**src/rtl/mem_arbiter.sv**
```systemverilog
// mem_arbiter: shares one variable-latency memory port between instruction fetch and data access.
// Optional watchdog enabled by defining MEMARB_TIMEOUT_EN (terminates an access after TIMEOUT busy cycles).
module mem_arbiter #(
   parameter int AW      = 32,
   parameter int DW      = 32,
   parameter int TIMEOUT = 64
) (
   input  logic          clk,
   input  logic          reset,
   input  logic          if_req,
   input  logic [AW-1:0] if_addr,
   output logic [DW-1:0] if_rdata,
   output logic          if_ready,
   output logic          if_err,
   input  logic          d_req,
   input  logic          d_we,
   input  logic [AW-1:0] d_addr,
   input  logic [DW-1:0] d_wdata,
   output logic [DW-1:0] d_rdata,
   output logic          d_ready,
   output logic          d_err,
   output logic          mem_req,
   output logic          mem_we,
   output logic [AW-1:0] mem_addr,
   output logic [DW-1:0] mem_wdata,
   input  logic [DW-1:0] mem_rdata,
   input  logic          mem_ack,
   output logic          stall
);

   typedef enum logic [1:0] {IDLE, BUSY_I, BUSY_D, RESP} state_t;
   state_t state;

   logic busy;
   logic expired;
   assign busy = (state == BUSY_I) || (state == BUSY_D);

`ifdef MEMARB_TIMEOUT_EN
   localparam int CW = (TIMEOUT > 1) ? $clog2(TIMEOUT) : 1;
   logic [CW-1:0] wait_cnt;

   // Counter is zero whenever a new access is granted out of IDLE.
   always_ff @(posedge clk or posedge reset) begin
      if (reset)
         wait_cnt <= '0;
      else if (!busy)
         wait_cnt <= '0;
      else if (!mem_ack)
         wait_cnt <= wait_cnt + 1'b1;
   end

   assign expired = busy && !mem_ack && (wait_cnt == CW'(TIMEOUT - 1));
`else
   logic unused_timeout;
   assign unused_timeout = ^TIMEOUT;
   assign expired        = 1'b0;
`endif

   always_ff @(posedge clk or posedge reset) begin
      if (reset) begin
         state     <= IDLE;
         mem_req   <= 1'b0;
         mem_we    <= 1'b0;
         mem_addr  <= '0;
         mem_wdata <= '0;
         if_rdata  <= '0;
         d_rdata   <= '0;
         if_ready  <= 1'b0;
         d_ready   <= 1'b0;
         if_err    <= 1'b0;
         d_err     <= 1'b0;
      end else begin
         if_ready <= 1'b0;
         d_ready  <= 1'b0;
         if_err   <= 1'b0;
         d_err    <= 1'b0;
         case (state)
            IDLE: begin
               if (d_req) begin
                  state     <= BUSY_D;
                  mem_req   <= 1'b1;
                  mem_we    <= d_we;
                  mem_addr  <= d_addr;
                  mem_wdata <= d_wdata;
               end else if (if_req) begin
                  state    <= BUSY_I;
                  mem_req  <= 1'b1;
                  mem_we   <= 1'b0;
                  mem_addr <= if_addr;
               end
            end
            BUSY_I, BUSY_D: begin
               if (mem_ack) begin
                  state   <= RESP;
                  mem_req <= 1'b0;
                  mem_we  <= 1'b0;
                  if (state == BUSY_I) begin
                     if_rdata <= mem_rdata;
                     if_ready <= 1'b1;
                  end else begin
                     if (!mem_we)
                        d_rdata <= mem_rdata;
                     d_ready <= 1'b1;
                  end
               end else if (expired) begin
                  state   <= RESP;
                  mem_req <= 1'b0;
                  mem_we  <= 1'b0;
                  if (state == BUSY_I) begin
                     if_rdata <= '0;
                     if_ready <= 1'b1;
                     if_err   <= 1'b1;
                  end else begin
                     d_rdata <= '0;
                     d_ready <= 1'b1;
                     d_err   <= 1'b1;
                  end
               end
            end
            RESP:    state <= IDLE;
            default: state <= IDLE;
         endcase
      end
   end

   assign stall = (if_req & ~if_ready) | (d_req & ~d_ready);

endmodule
```
**config.mk**
```make
export PLATFORM = ihp-sg13g2
export DESIGN_NAME = mem_arbiter
export DESIGN_NICKNAME = d
export VERILOG_FILES = /design/src/rtl/mem_arbiter.sv
export SDC_FILE = /design/constraint.sdc
export NUM_CORES = 1
export LEC_CHECK = 0
export ABC_AREA = 1
export BUFFER_PORTS_ARGS = -buffer_cell sg13g2_buf_4
export CAP_MARGIN = 10
export CORE_UTILIZATION = 44
export DETAILED_ROUTE_END_ITERATION = 8
export PLACE_DENSITY = 0.79
export SKIP_CTS_REPAIR_TIMING = 1
export SYNTH_ARGS = -nofsm -noshare
export SYNTH_HDL_FRONTEND = slang
export SYNTH_SLANG_ARGS = --single-unit
```
**constraint.sdc**
```tcl
create_clock -name clk -period 2.8 [get_ports clk]
set_clock_uncertainty 0.05 [all_clocks]
set_input_delay 0.14 -clock clk [delete_from_list [all_inputs] [get_ports clk]]
set_output_delay 0.14 -clock clk [all_outputs]
set_load 0.05 [all_outputs]
```
### Word-level counts from Yosys, hierarchy flattened

Cells that the tools add are included.
Widths: inputs -> output; s select.

* flip-flop bits (word level): 134
* word-level logic and storage cells: 55

* equal/unequal tests: 5
* reductions and logical operators: 10
* multiplexer cells: 24
* bitwise gates (word level): 7

Operators by type and width (count)
* $mux 32: 7
* $mux 1: 11
* $mux 2: 3
* $pmux 2 s3: 1
* $reduce_and 2->1: 3
* $reduce_and 3->1: 2
* $eq 2x2->1 const B: 2
* $not 1->1: 4
* $pmux 1 s2: 2
* $reduce_and 4->1: 1
* $reduce_bool 2->1: 2
* $ne 3x3->1 const B: 1
* $and 1x1->1: 2
* $eq 2x1->1 const B: 1
* $logic_not 2->1: 1
* $ne 2x2->1 const B: 1
* $reduce_or 2->1: 1
* $or 1x1->1: 1

### Longest topological paths before layout

Gate-level depths: netlist (run 1).

* depth after elaboration: 4
* gate-level depth with buffers: 7

### Worst setup path before layout (run 1)

Ideal clock, no wire load.

* path type: input to output
* start: in d_req
* end: out stall
* path slack: 1.805 ns
* data required time: 2.610 ns
* path buffers: 2
* data arrival time: 0.805 ns
* stages on the path: 4
* path through: inv_2 buf_2 buf_2 o21ai_1

* longest elaborated chain between the ends: 2

RTL lines
* start, declared: RTL line 15 `input logic d_req,`
* $and 1x1->1: RTL line 126 `assign stall = (if_req & ~if_ready) | (d_req & ~d_ready);`
* $or 1x1->1: RTL line 126
* end, declared: RTL line 28 `output logic stall`

Every way passes these cells.

### Worst setup path in the final report (run 1)

* start: in d_req
* end: reg mem_addr[3]

* longest elaborated chain between the ends: 2
* elaborated cells on any way between the ends: 3
* classes of those cells: 1 x mux; 2 x reduce/logical

RTL lines
* $reduce_bool 2->1 (no line)
* $reduce_and 2->1 (no line)
* end signal, assigned: RTL line 83 `mem_addr <= d_addr;`
* end signal, assigned: RTL line 89 `mem_addr <= if_addr;`
* end, declared: RTL line 24 `output logic [AW-1:0] mem_addr,`

Several ways; a longest one is shown, not always the timed one.
A chain may end at the register's enable or synchronous reset.

==> reports/results.tsv, run 1 <==
stage	metric	value	unit
status	status	finished with violations	
status	failing checks	negative hold slack, max-fanout violations	
drt	Residual DRC	0	
global_routing	grt total ovfl	0	
logic_synthesis	Seq cells post-synth	134	
cells_and_area	P&R area growth vs syn	68.8	%
floorplanning	TAP cells	0	
logic_synthesis	syn avg cell area	19.6	um2
clocking	CTS max path bufs	3	
worst_setup_path	R2R Setup Slk	1.24	ns
global_routing	first-pass GRT wire length	38300	um
worst_hold_path	Hold Crit Class	in2reg	
cells_and_area	register area	6560	um2
worst_setup_path	worst endpoint data arrival time	1.92	ns
timing	FMAX	576	MHz
timing	unrepaired setup endpoints after global routing	false	
power	sequential fraction of design power	0.406	
drt	Initial DRT Pass Iterations	4	
floorplanning	Die X	187	um
placement	Port-buffer cells	266	
placement	placed instance count	820	
logic_synthesis	area leader, netlist	dfrbpq_1	
worst_setup_path	R2R cell count	6	
timing	max-slew violations	0	
floorplanning	die height	187	um
global_routing	GRT Total Usage	0.0950	
clocking	Reg clk slew, reported paths	0.02	ns
drt	Metal2 wire length	15600	um
placement	Placed Area	14100	um2
floorplanning	total core area	22400	um2
power	switching power	3.43	mW
placement	routability cong.	0.611	
clocking	CTS root buffer	buf_8	
floorplanning	total die area	35100	um2
logic_synthesis	Seq/Total Area, Yosys	0.642	
global_routing	largest net degree at the start of global routing	17	
cells_and_area	number of diodes	0	
clocking	CTS tree	built	
cells_and_area	Finished Layout Cells	975	
cells_and_area	nets	1105	
floorplanning	Starting Density	0.456	
logic_synthesis	Synth warnings	1	
power	internal cell power	6.94	mW
cells_and_area	fillcell total	799	
placement	Place WS	1.13	ns
power	Clock Power Share	0.229	
drt	drt initial violations	359	
logic_synthesis	Synth top area share	0.642	
timing	fin crit share	0.620	
power	Switching Fraction	0.331	
power	Peak VDD IR	0.00526	V
timing	worst hold slack	-0.0210	ns
drt	routed vias	5386	
timing	Setup Viol. Count Final	0	
global_routing	vias in the first global route	5263	
worst_setup_path	CP startpoint kind	input pin	
drt	Metal4 WL post-DR	817	um
clocking	Clock Latency Late Sink	0.36	ns
worst_setup_path	critical path peak fanout	8	
worst_setup_path	CP Capture Type	flip-flop	
clocking	Sink Count	134	
cells_and_area	Multi-input gate area	2960	um2
timing	Worst slew margin	0.870	
drt	post-DR vias/cell	5.52	
timing	Final min period	1.74	ns
drt	routed wire length	29400	um
run	Max Cap Violations	0	
worst_setup_path	Worst EP required	2.98	ns
global_routing	initial antenna violation count	0	
drt	DR WL/cell	30.2	um
power	leakage	534	nW
drt	Metal3 Wirelength	13000	um
logic_synthesis	distinct cell type count after synthesis	20	
cells_and_area	share of post-route cells with drive strength above 1	0.331	
timing	final hold vios	2	
timing	worst setup margin	1.06	ns
timing	max-fanout violation count	1	
logic_synthesis	leading post-synthesis cells by cell area	dfrbpq_1 (64%), o21ai_1 (6.0%), a21oi_1 (5.8%), mux2_1 (5.7%), nor2_1 (5.0%)	
logic_synthesis	Cell Area, Synth	10200	um2
timing	worst slew pin tran	0.327	ns
floorplanning	# IOs	269	
drt	Routed Antenna Nets	0	
logic_synthesis	post-synthesis instance total	522	
power	PwrDens	601	nW/um2
cells_and_area	Layout Cell Area excl Fill	17300	um2
worst_hold_path	Hold Path Cell Cnt	3	
floorplanning	# rows	39	
clocking	Num CTS Buffers	49	
clocking	H-tree depth	5	
timing	setup_tns	0	ns
placement	HPWL after DPL	20600	um
power	combinational group share of total power	0.365	
worst_setup_path	Setup CP Type	in2reg	
==> path summary, 6_finish.rpt <==
kind | end | startpoint
setup / recovery | mem_addr[3]$_DFFE_PP0P_ | d_req
hold / removal | mem_addr[15]$_DFFE_PP0P_ | d_addr[15]
setup reg to reg | mem_wdata[29]$_DFFE_PP0P_ | state[0]$_DFFE_PP0P_
hold reg to reg | d_rdata[28]$_DFFE_PP0P_ | d_rdata[28]$_DFFE_PP0P_
max in group asynchronous | if_rdata[21]$_DFFE_PP0P_ | reset
min in group asynchronous | mem_wdata[31]$_DFFE_PP0P_ | reset
==> layout make-up <==
type / instances / area share
Clock buffer: 49 / 0.0871
Clock inverter: 6 / 0.00189
Inverter: 39 / 0.0131
Multi-Input combinational cell: 314 / 0.171
Sequential cell: 134 / 0.380
Tie cell: 2 / 0.000841
Timing Repair Buffer: 431 / 0.345
==> through the flow <==
step                utilization  power [mW]
floorplan                     -        6.39
global placement          0.629        7.75
detailed placement        0.629        7.85
CTS                       0.697        10.3
global route              0.770        10.7
finish                    0.770        10.4
==> synthesized netlist by cell type, drive strengths merged <==
| master | count |
|---|---|
| nor2 | 71 |
| a21oi | 65 |
| tielo | 1 |
| o21ai | 68 |
| inv | 39 |
| nor3 | 3 |
| mux2 | 32 |
| nand2b | 34 |
| nand2 | 39 |
| buf | 34 |
| nand3 | 2 |
| dfrbpq | 134 |
==> cell usage in the layout (no fill, tap or decap) <==
cell type and instances:
a21oi_1 65, buf_1 65, buf_16 16, buf_4 266, buf_8 33, dfrbpq_1 134, dlygate4sd3_1 100, inv_1 41
inv_2 2, inv_4 2, mux2_1 32, nand2_1 38, nand2_2 1, nand2b_1 34, nand3_1 2, nor2_1 70
nor2_2 1, nor3_1 1, nor3_2 2, o21ai_1 68, tielo 2
==> cells by family (layout without fill, tap and decap cells) <==
logic type / after synthesis / in the layout / share of synthesized area
AOI/OAI and AO/OA: 133 / 133 / 0.118
buffers and inverters: 73 / 525 / 0.0681
DFF: 134 / 134 / 0.642
muxes: 32 / 32 / 0.0568
other: 1 / 2 / 0.000709
and+or+nand+nor: 149 / 149 / 0.115
==> worst max-delay path: stages <==
cell and delay, ns:
buf_4 0.07, inv_2 0.04, buf_1 0.15, buf_1 0.17, buf_1 0.14, buf_1 0.14
buf_1 0.15, buf_1 0.15, buf_1 0.18, nand2b_1 0.10, o21ai_1 0.05, dlygate4sd3_1 0.39
a21oi_1 0.05
==> power by group through the flow <==
stage | registers [mW] | logic (mW) | clock network (mW)
detailed placement | 4.20 | 3.64 | 0
global route | 4.27 | 3.97 | 2.51
CTS | 4.20 | 3.67 | 2.40
global placement | 4.18 | 3.57 | 0
finish | 4.21 | 3.79 | 2.38
floorplan | 5.54 | 0.847 | 0
==> sequential cells by signal, indices dropped and copies added (netlist names) <==
name and count:
d_rdata 32, mem_wdata 32, if_rdata 32, d_ready 1
if_ready 1, mem_addr 32, mem_req 1, mem_we 1
state 2
==> per-layer routing <==
metal | part of all wire | vias up | GRT usage
Metal1 | - | 2719 | -
Metal2 | 0.53 | 2549 | 0.219
Metal3 | 0.44 | 118 | 0.166
Metal4 | 0.028 | 0 | 0
Metal5 | 0 | - | 0
Note: power is estimated with default switching activity, not from simulation.
==> run 2: changes to the inputs <==
Settings changed: CORE_UTILIZATION 44 to 49, PLACE_DENSITY 0.79 to 0.84.
Clock period 2.8 ns to 1.76 ns, I/O delays scaled along.
==> run 2 against run 1 <==
The run still ends with negative hold slack, max-fanout violations unresolved. Largest cell class unchanged. Global-route usage grew 1.4 points. Critical path depth shrank 8. Setup slack lost 0.71 ns. Register-to-register slack lost 0.88 ns. Core utilization grew 11 points. Largest power group unchanged. Sequential share of layout area shrank 0.86 points. Total power grew 63%. Die area shrank 8.3%. Critical endpoint is now mem_wdata[24]$_DFFE_PP0P_. Worst hold slack lost 0.010 ns.
==> reports/results.tsv, run 2 (synthesis results as in run 1) <==
stage	metric	value	unit
status	status	finished with violations	
status	failing checks	negative hold slack, max-fanout violations	
power	sequential fraction of design power	0.398	
floorplanning	total core area	20100	um2
power	switching power	5.84	mW
clocking	Reg clk slew, reported paths	0.03	ns
worst_setup_path	CP Capture Type	flip-flop	
power	PwrDens	959	nW/um2
floorplanning	total die area	32200	um2
timing	Setup Viol. Count Final	0	
drt	Routed Antenna Nets	0	
clocking	Clock Latency Late Sink	0.35	ns
timing	worst setup margin	0.357	ns
timing	max-slew violations	0	
placement	routability cong.	0.588	
clocking	CTS root buffer	buf_8	
drt	post-DR vias/cell	6.05	
floorplanning	Die X	179	um
timing	worst hold slack	-0.0314	ns
floorplanning	# rows	37	
worst_hold_path	Hold Crit Class	in2reg	
clocking	CTS max path bufs	3	
placement	Place WS	0.463	ns
timing	worst slew pin tran	0.436	ns
cells_and_area	fillcell total	473	
power	Switching Fraction	0.345	
clocking	Num CTS Buffers	49	
power	Clock Power Share	0.229	
drt	drt initial violations	484	
drt	routed wire length	35700	um
cells_and_area	nets	1130	
worst_hold_path	Hold Path Cell Cnt	4	
power	total chip power	16.9	mW
floorplanning	die height	179	um
cells_and_area	Finished Layout Cells	1000	
global_routing	GRT Total Usage	0.109	
timing	FMAX	713	MHz
drt	Residual DRC	0	
worst_setup_path	Setup CP Type	reg2reg	
worst_setup_path	critical path peak fanout	8	
drt	routed vias	6054	
worst_setup_path	worst r2r src	state[0]$_DFFE_PP0P_	
placement	Port-buffer cells	266	
timing	Worst slew margin	0.826	
drt	Initial DRT Pass Iterations	4	
placement	HPWL after DPL	21000	um
cells_and_area	most frequent cells in the layout	buf_4 (266), dfrbpq_1 (134), dlygate4sd3_1 (120), nor2_1 (70), o21ai_1 (68)	
timing	max-fanout violation count	1	
timing	Final min period	1.40	ns
worst_hold_path	end of the worst hold path	mem_addr[30]$_DFFE_PP0P_	
worst_setup_path	worst endpoint data arrival time	1.58	ns
placement	placed instance count	825	
timing	fin crit share	0.797	
cells_and_area	P&R area growth vs syn	72.7	%
clocking	CTS tree	built	
global_routing	first-pass GRT wire length	39100	um
global_routing	vias in the first global route	5171	
drt	DR WL/cell	35.7	um
cells_and_area	share of post-route cells with drive strength above 1	0.328	
power	leakage	399	nW
power	internal cell power	11.1	mW
worst_hold_path	HP Start	if_addr[30]	
cells_and_area	final core occ	0.877	
global_routing	initial antenna violation count	0	
timing	unrepaired setup endpoints after global routing	false	
floorplanning	Starting Density	0.508	
floorplanning	# IOs	269	
cells_and_area	leading cell type in the layout, fill and taps excluded	buf_4	
worst_setup_path	R2R cell count	5	
global_routing	grt total ovfl	0	
clocking	H-tree depth	5	
worst_setup_path	CP startpoint kind	flip-flop	
worst_setup_path	FF-to-FF End	mem_wdata[24]$_DFFE_PP0P_	
clocking	Sink Count	134	
timing	final hold vios	1	
run	Max Cap Violations	0	
worst_setup_path	R2R Setup Slk	0.36	ns
global_routing	largest net degree at the start of global routing	17	
power	Peak VDD IR	0.00959	V
cells_and_area	number of diodes	0	
power	combinational group share of total power	0.372	
timing	setup_tns	0	ns
floorplanning	TAP cells	0	
worst_setup_path	Worst EP required	1.94	ns
run 2: changes by cell type in the layout (fill, tap and decap cells not counted):
cell	change
buf_8	+2
buf_2	+2
dlygate4sd3_1	+20
inv_1	-1
buf_1	+1
inv_2	+1
run 2: worst max-delay path: stages, from the launching register on:
cell	delay, ns
dfrbpq_1	0.23
inv_4	0.06
nand2_2	0.06
nor2_1	0.35
buf_1	0.31
mux2_1	0.23
run 2: cell type report:
type / instances / area, um2 / share of cell area
Timing Repair Buffer: 456 / 6360 / 0.360
Multi-Input combinational cell: 314 / 2960 / 0.168
Sequential cell: 134 / 6560 / 0.371
Inverter: 39 / 229 / 0.0129
Tie cell: 2 / 14.5 / 0.000821
Clock inverter: 6 / 32.7 / 0.00185
Clock buffer: 49 / 1500 / 0.0851
run 2: worst max-delay path by stage:
stage	depth (start not counted)	slack, ns	from	end
final	5	0.36	state[0]$_DFFE_PP0P_	mem_wdata[24]$_DFFE_PP0P_
after floorplan	1	0.24	reset	d_rdata[0]$_DFFE_PP0P_
after CTS	5	0.44	state[0]$_DFFE_PP0P_	mem_wdata[7]$_DFFE_PP0P_
after detailed placement	5	0.46	state[0]$_DFFE_PP0P_	mem_wdata[7]$_DFFE_PP0P_
after global placement	5	0.51	state[1]$_DFFE_PP0P_	mem_wdata[16]$_DFFE_PP0P_
after global routing	5	0.29	state[1]$_DFFE_PP0P_	mem_wdata[23]$_DFFE_PP0P_
run 2: stage by stage:
stage | area (um2) | hold slack (ns)
2_1_floorplan | 10200 | 0.141
6_report | 17700 | -0.0314
3_3_place_gp | 14200 | 0.215
5_1_grt | 17700 | -0.0358
4_1_cts | 15700 | -0.167
3_5_place_dp | 14200 | 0.210
run 2: routing by layer:
layer,wire length (um),GRT usage
Metal2,19000,0.277
Metal3,14200,0.169
Metal4,2480,0.000421
Metal5,30,0
run 2: power by group through the flow:
stage | clock network (mW) | logic, mW | registers, mW
2_1_floorplan | 0 | 1.35 | 8.80
3_3_place_gp | 0 | 5.74 | 6.62
3_5_place_dp | 0 | 5.87 | 6.65
4_1_cts | 3.82 | 5.92 | 6.66
5_1_grt | 4.04 | 6.58 | 6.84
6_report | 3.89 | 6.30 | 6.75
==> run 3: changes to the inputs <==
Clock period 1.76 ns to 1.3 ns, I/O delays scaled along.
==> run 3 against run 2 <==
The flow finishes with violations (max-fanout violations). Sequential share of layout area shrank 0.64 points. Worst hold slack gained 0.12 ns. Critical path depth grew 2. Critical path type unchanged. Largest cell class is now non-clock buffers. Largest power group unchanged.
==> reports/results.tsv, run 3 (synthesis results as in run 1) <==
stage	metric	value	unit
status	status	finished with violations	
status	failing checks	max-fanout violations	
worst_setup_path	CP cell instances	inv_4, nand2_2, nor2_2, buf_2, buf_1, nor2_1, a21oi_1	
clocking	CTS max path bufs	3	
placement	Port-buffer cells	266	
floorplanning	die height	179	um
global_routing	vias in the first global route	5326	
cells_and_area	share of post-route cells with drive strength above 1	0.338	
global_routing	grt total ovfl	0	
power	total chip power	23.2	mW
clocking	CTS root buffer	buf_8	
floorplanning	total core area	20100	um2
worst_setup_path	CP startpoint kind	flip-flop	
timing	max-slew violations	0	
placement	routability cong.	0.581	
worst_setup_path	Crit. Startpoint	state[0]$_DFFE_PP0P_	
global_routing	first-pass GRT wire length	41000	um
drt	routed wire length	37800	um
floorplanning	TAP cells	0	
timing	Final min period	1.29	ns
worst_setup_path	FF-to-FF End	mem_addr[11]$_DFFE_PP0P_	
timing	setup_tns	0	ns
drt	drt initial violations	564	
clocking	Num CTS Buffers	49	
placement	Placed Area	14300	um2
global_routing	largest net degree at the start of global routing	17	
timing	final hold vios	0	
floorplanning	total die area	32200	um2
timing	Worst slew margin	0.883	
floorplanning	Die X	179	um
timing	worst hold slack	0.0921	ns
floorplanning	# rows	37	
clocking	Clock Latency Late Sink	0.36	ns
cells_and_area	most frequent cells in the layout	buf_4 (268), dfrbpq_1 (134), dlygate4sd3_1 (131), nor2_1 (70), o21ai_1 (68)	
power	leakage	390	nW
clocking	Sink Count	134	
placement	placed instance count	834	
clocking	CTS tree	built	
worst_hold_path	Hold Crit Class	in2reg	
timing	Setup Viol. Count Final	0	
global_routing	initial antenna violation count	0	
clocking	H-tree depth	5	
worst_setup_path	Worst EP required	1.48	ns
worst_setup_path	CP Capture Type	flip-flop	
floorplanning	Starting Density	0.508	
timing	fin crit share	0.992	
cells_and_area	fillcell total	436	
clocking	Reg clk slew, reported paths	0.03	ns
drt	Residual DRC	0	
floorplanning	# IOs	269	
power	Peak VDD IR	0.0170	V
worst_setup_path	R2R Setup Slk	0.01	ns
power	PwrDens	1290	nW/um2
worst_setup_path	Setup CP Type	reg2reg	
drt	post-DR vias/cell	6.11	
run	Max Cap Violations	0	
drt	routed vias	6231	
drt	Routed Antenna Nets	0	
worst_setup_path	critical path peak fanout	7	
drt	DR WL/cell	37.1	um
worst_setup_path	worst r2r src	state[0]$_DFFE_PP0P_	
timing	worst slew pin tran	0.292	ns
cells_and_area	Layout Cell Area excl Fill	18000	um2
cells_and_area	P&R area growth vs syn	75.8	%
cells_and_area	number of diodes	0	
timing	max-fanout violation count	1	
cells_and_area	leading cell type in the layout, fill and taps excluded	buf_4	
worst_setup_path	Max stage delay cell, worst path	dfrbpq_1	
timing	FMAX	776	MHz
drt	Initial DRT Pass Iterations	5	
global_routing	GRT Total Usage	0.115	
cells_and_area	Finished Layout Cells	1020	
worst_setup_path	CP peak stage delay	0.24	ns
worst_setup_path	R2R cell count	7	
placement	HPWL after DPL	21700	um
cells_and_area	nets	1150	
worst_setup_path	Worst Setup EP	mem_addr[11]$_DFFE_PP0P_	
worst_setup_path	worst endpoint data arrival time	1.47	ns
==> run 3: changes by cell type in the layout (fill, tap and decap cells not counted), sizes merged <==
cell         delta
dlygate4sd3    +11
buf             +9
==> run 3: metal layers <==
layer	GRT usage	vias to the layer above	share of wire	routed length, um
Metal2	0.293	3084	0.53	19900
Metal4	0.00266	4	0.068	2580
Metal3	0.176	324	0.40	15200
Metal1	-	2819	-	-
Metal5	0	-	0.0031	116
==> run 3: through the flow <==
stage | util | setup slack, ns
6_report | 0.893 | 0.0108
5_1_grt | 0.893 | -0.0314
4_1_cts | 0.786 | 0.0842
3_5_place_dp | 0.710 | 0.114
3_3_place_gp | 0.710 | 0.167
2_1_floorplan | - | 0.388
==> run 3: how the worst min path moves through the flow <==
| stage | from | slack (ns) | cells after the start | endpoint |
|---|---|---|---|---|
| finish | if_req | 0.09 | 4 | mem_addr[19]$_DFFE_PP0P_ |
| global route | if_req | 0.09 | 4 | mem_addr[19]$_DFFE_PP0P_ |
| CTS | d_wdata[4] | -0.17 | 2 | mem_wdata[4]$_DFFE_PP0P_ |
| detailed placement | d_we | 0.20 | 3 | mem_we$_DFFE_PP0P_ |
| global placement | d_we | 0.19 | 3 | mem_we$_DFFE_PP0P_ |
| floorplan | d_we | 0.12 | 2 | mem_we$_DFFE_PP0P_ |
==> run 3: cell type report <==
| class | count | area, um2 | share of cell area |
|---|---|---|---|
| clock inverter | 6 | 32.7 | 0.00182 |
| sequential | 134 | 6560 | 0.365 |
| timing repair buffer | 476 | 6660 | 0.371 |
| clock buffer | 49 | 1500 | 0.0837 |
| inverter | 39 | 232 | 0.0129 |
| tie | 2 | 14.5 | 0.000807 |
| multi-input combinational | 314 | 2970 | 0.165 |
==> run 3: critical path, delay by kind of cell, from the launching register on <==
kind	cells	cell delay (ns)
flops	1	0.24
buf+inv	3	0.42
compound gates	1	0.11
simple gates	3	0.34
==> run 3: where the power goes <==
part / switching (mW) / internal, mW / total [mW]
Combinational: 5.52 / 3.24 / 8.76
Clock: 1.62 / 3.66 / 5.27
Sequential: 0.948 / 8.23 / 9.18
Total: 8.09 / 15.1 / 23.2
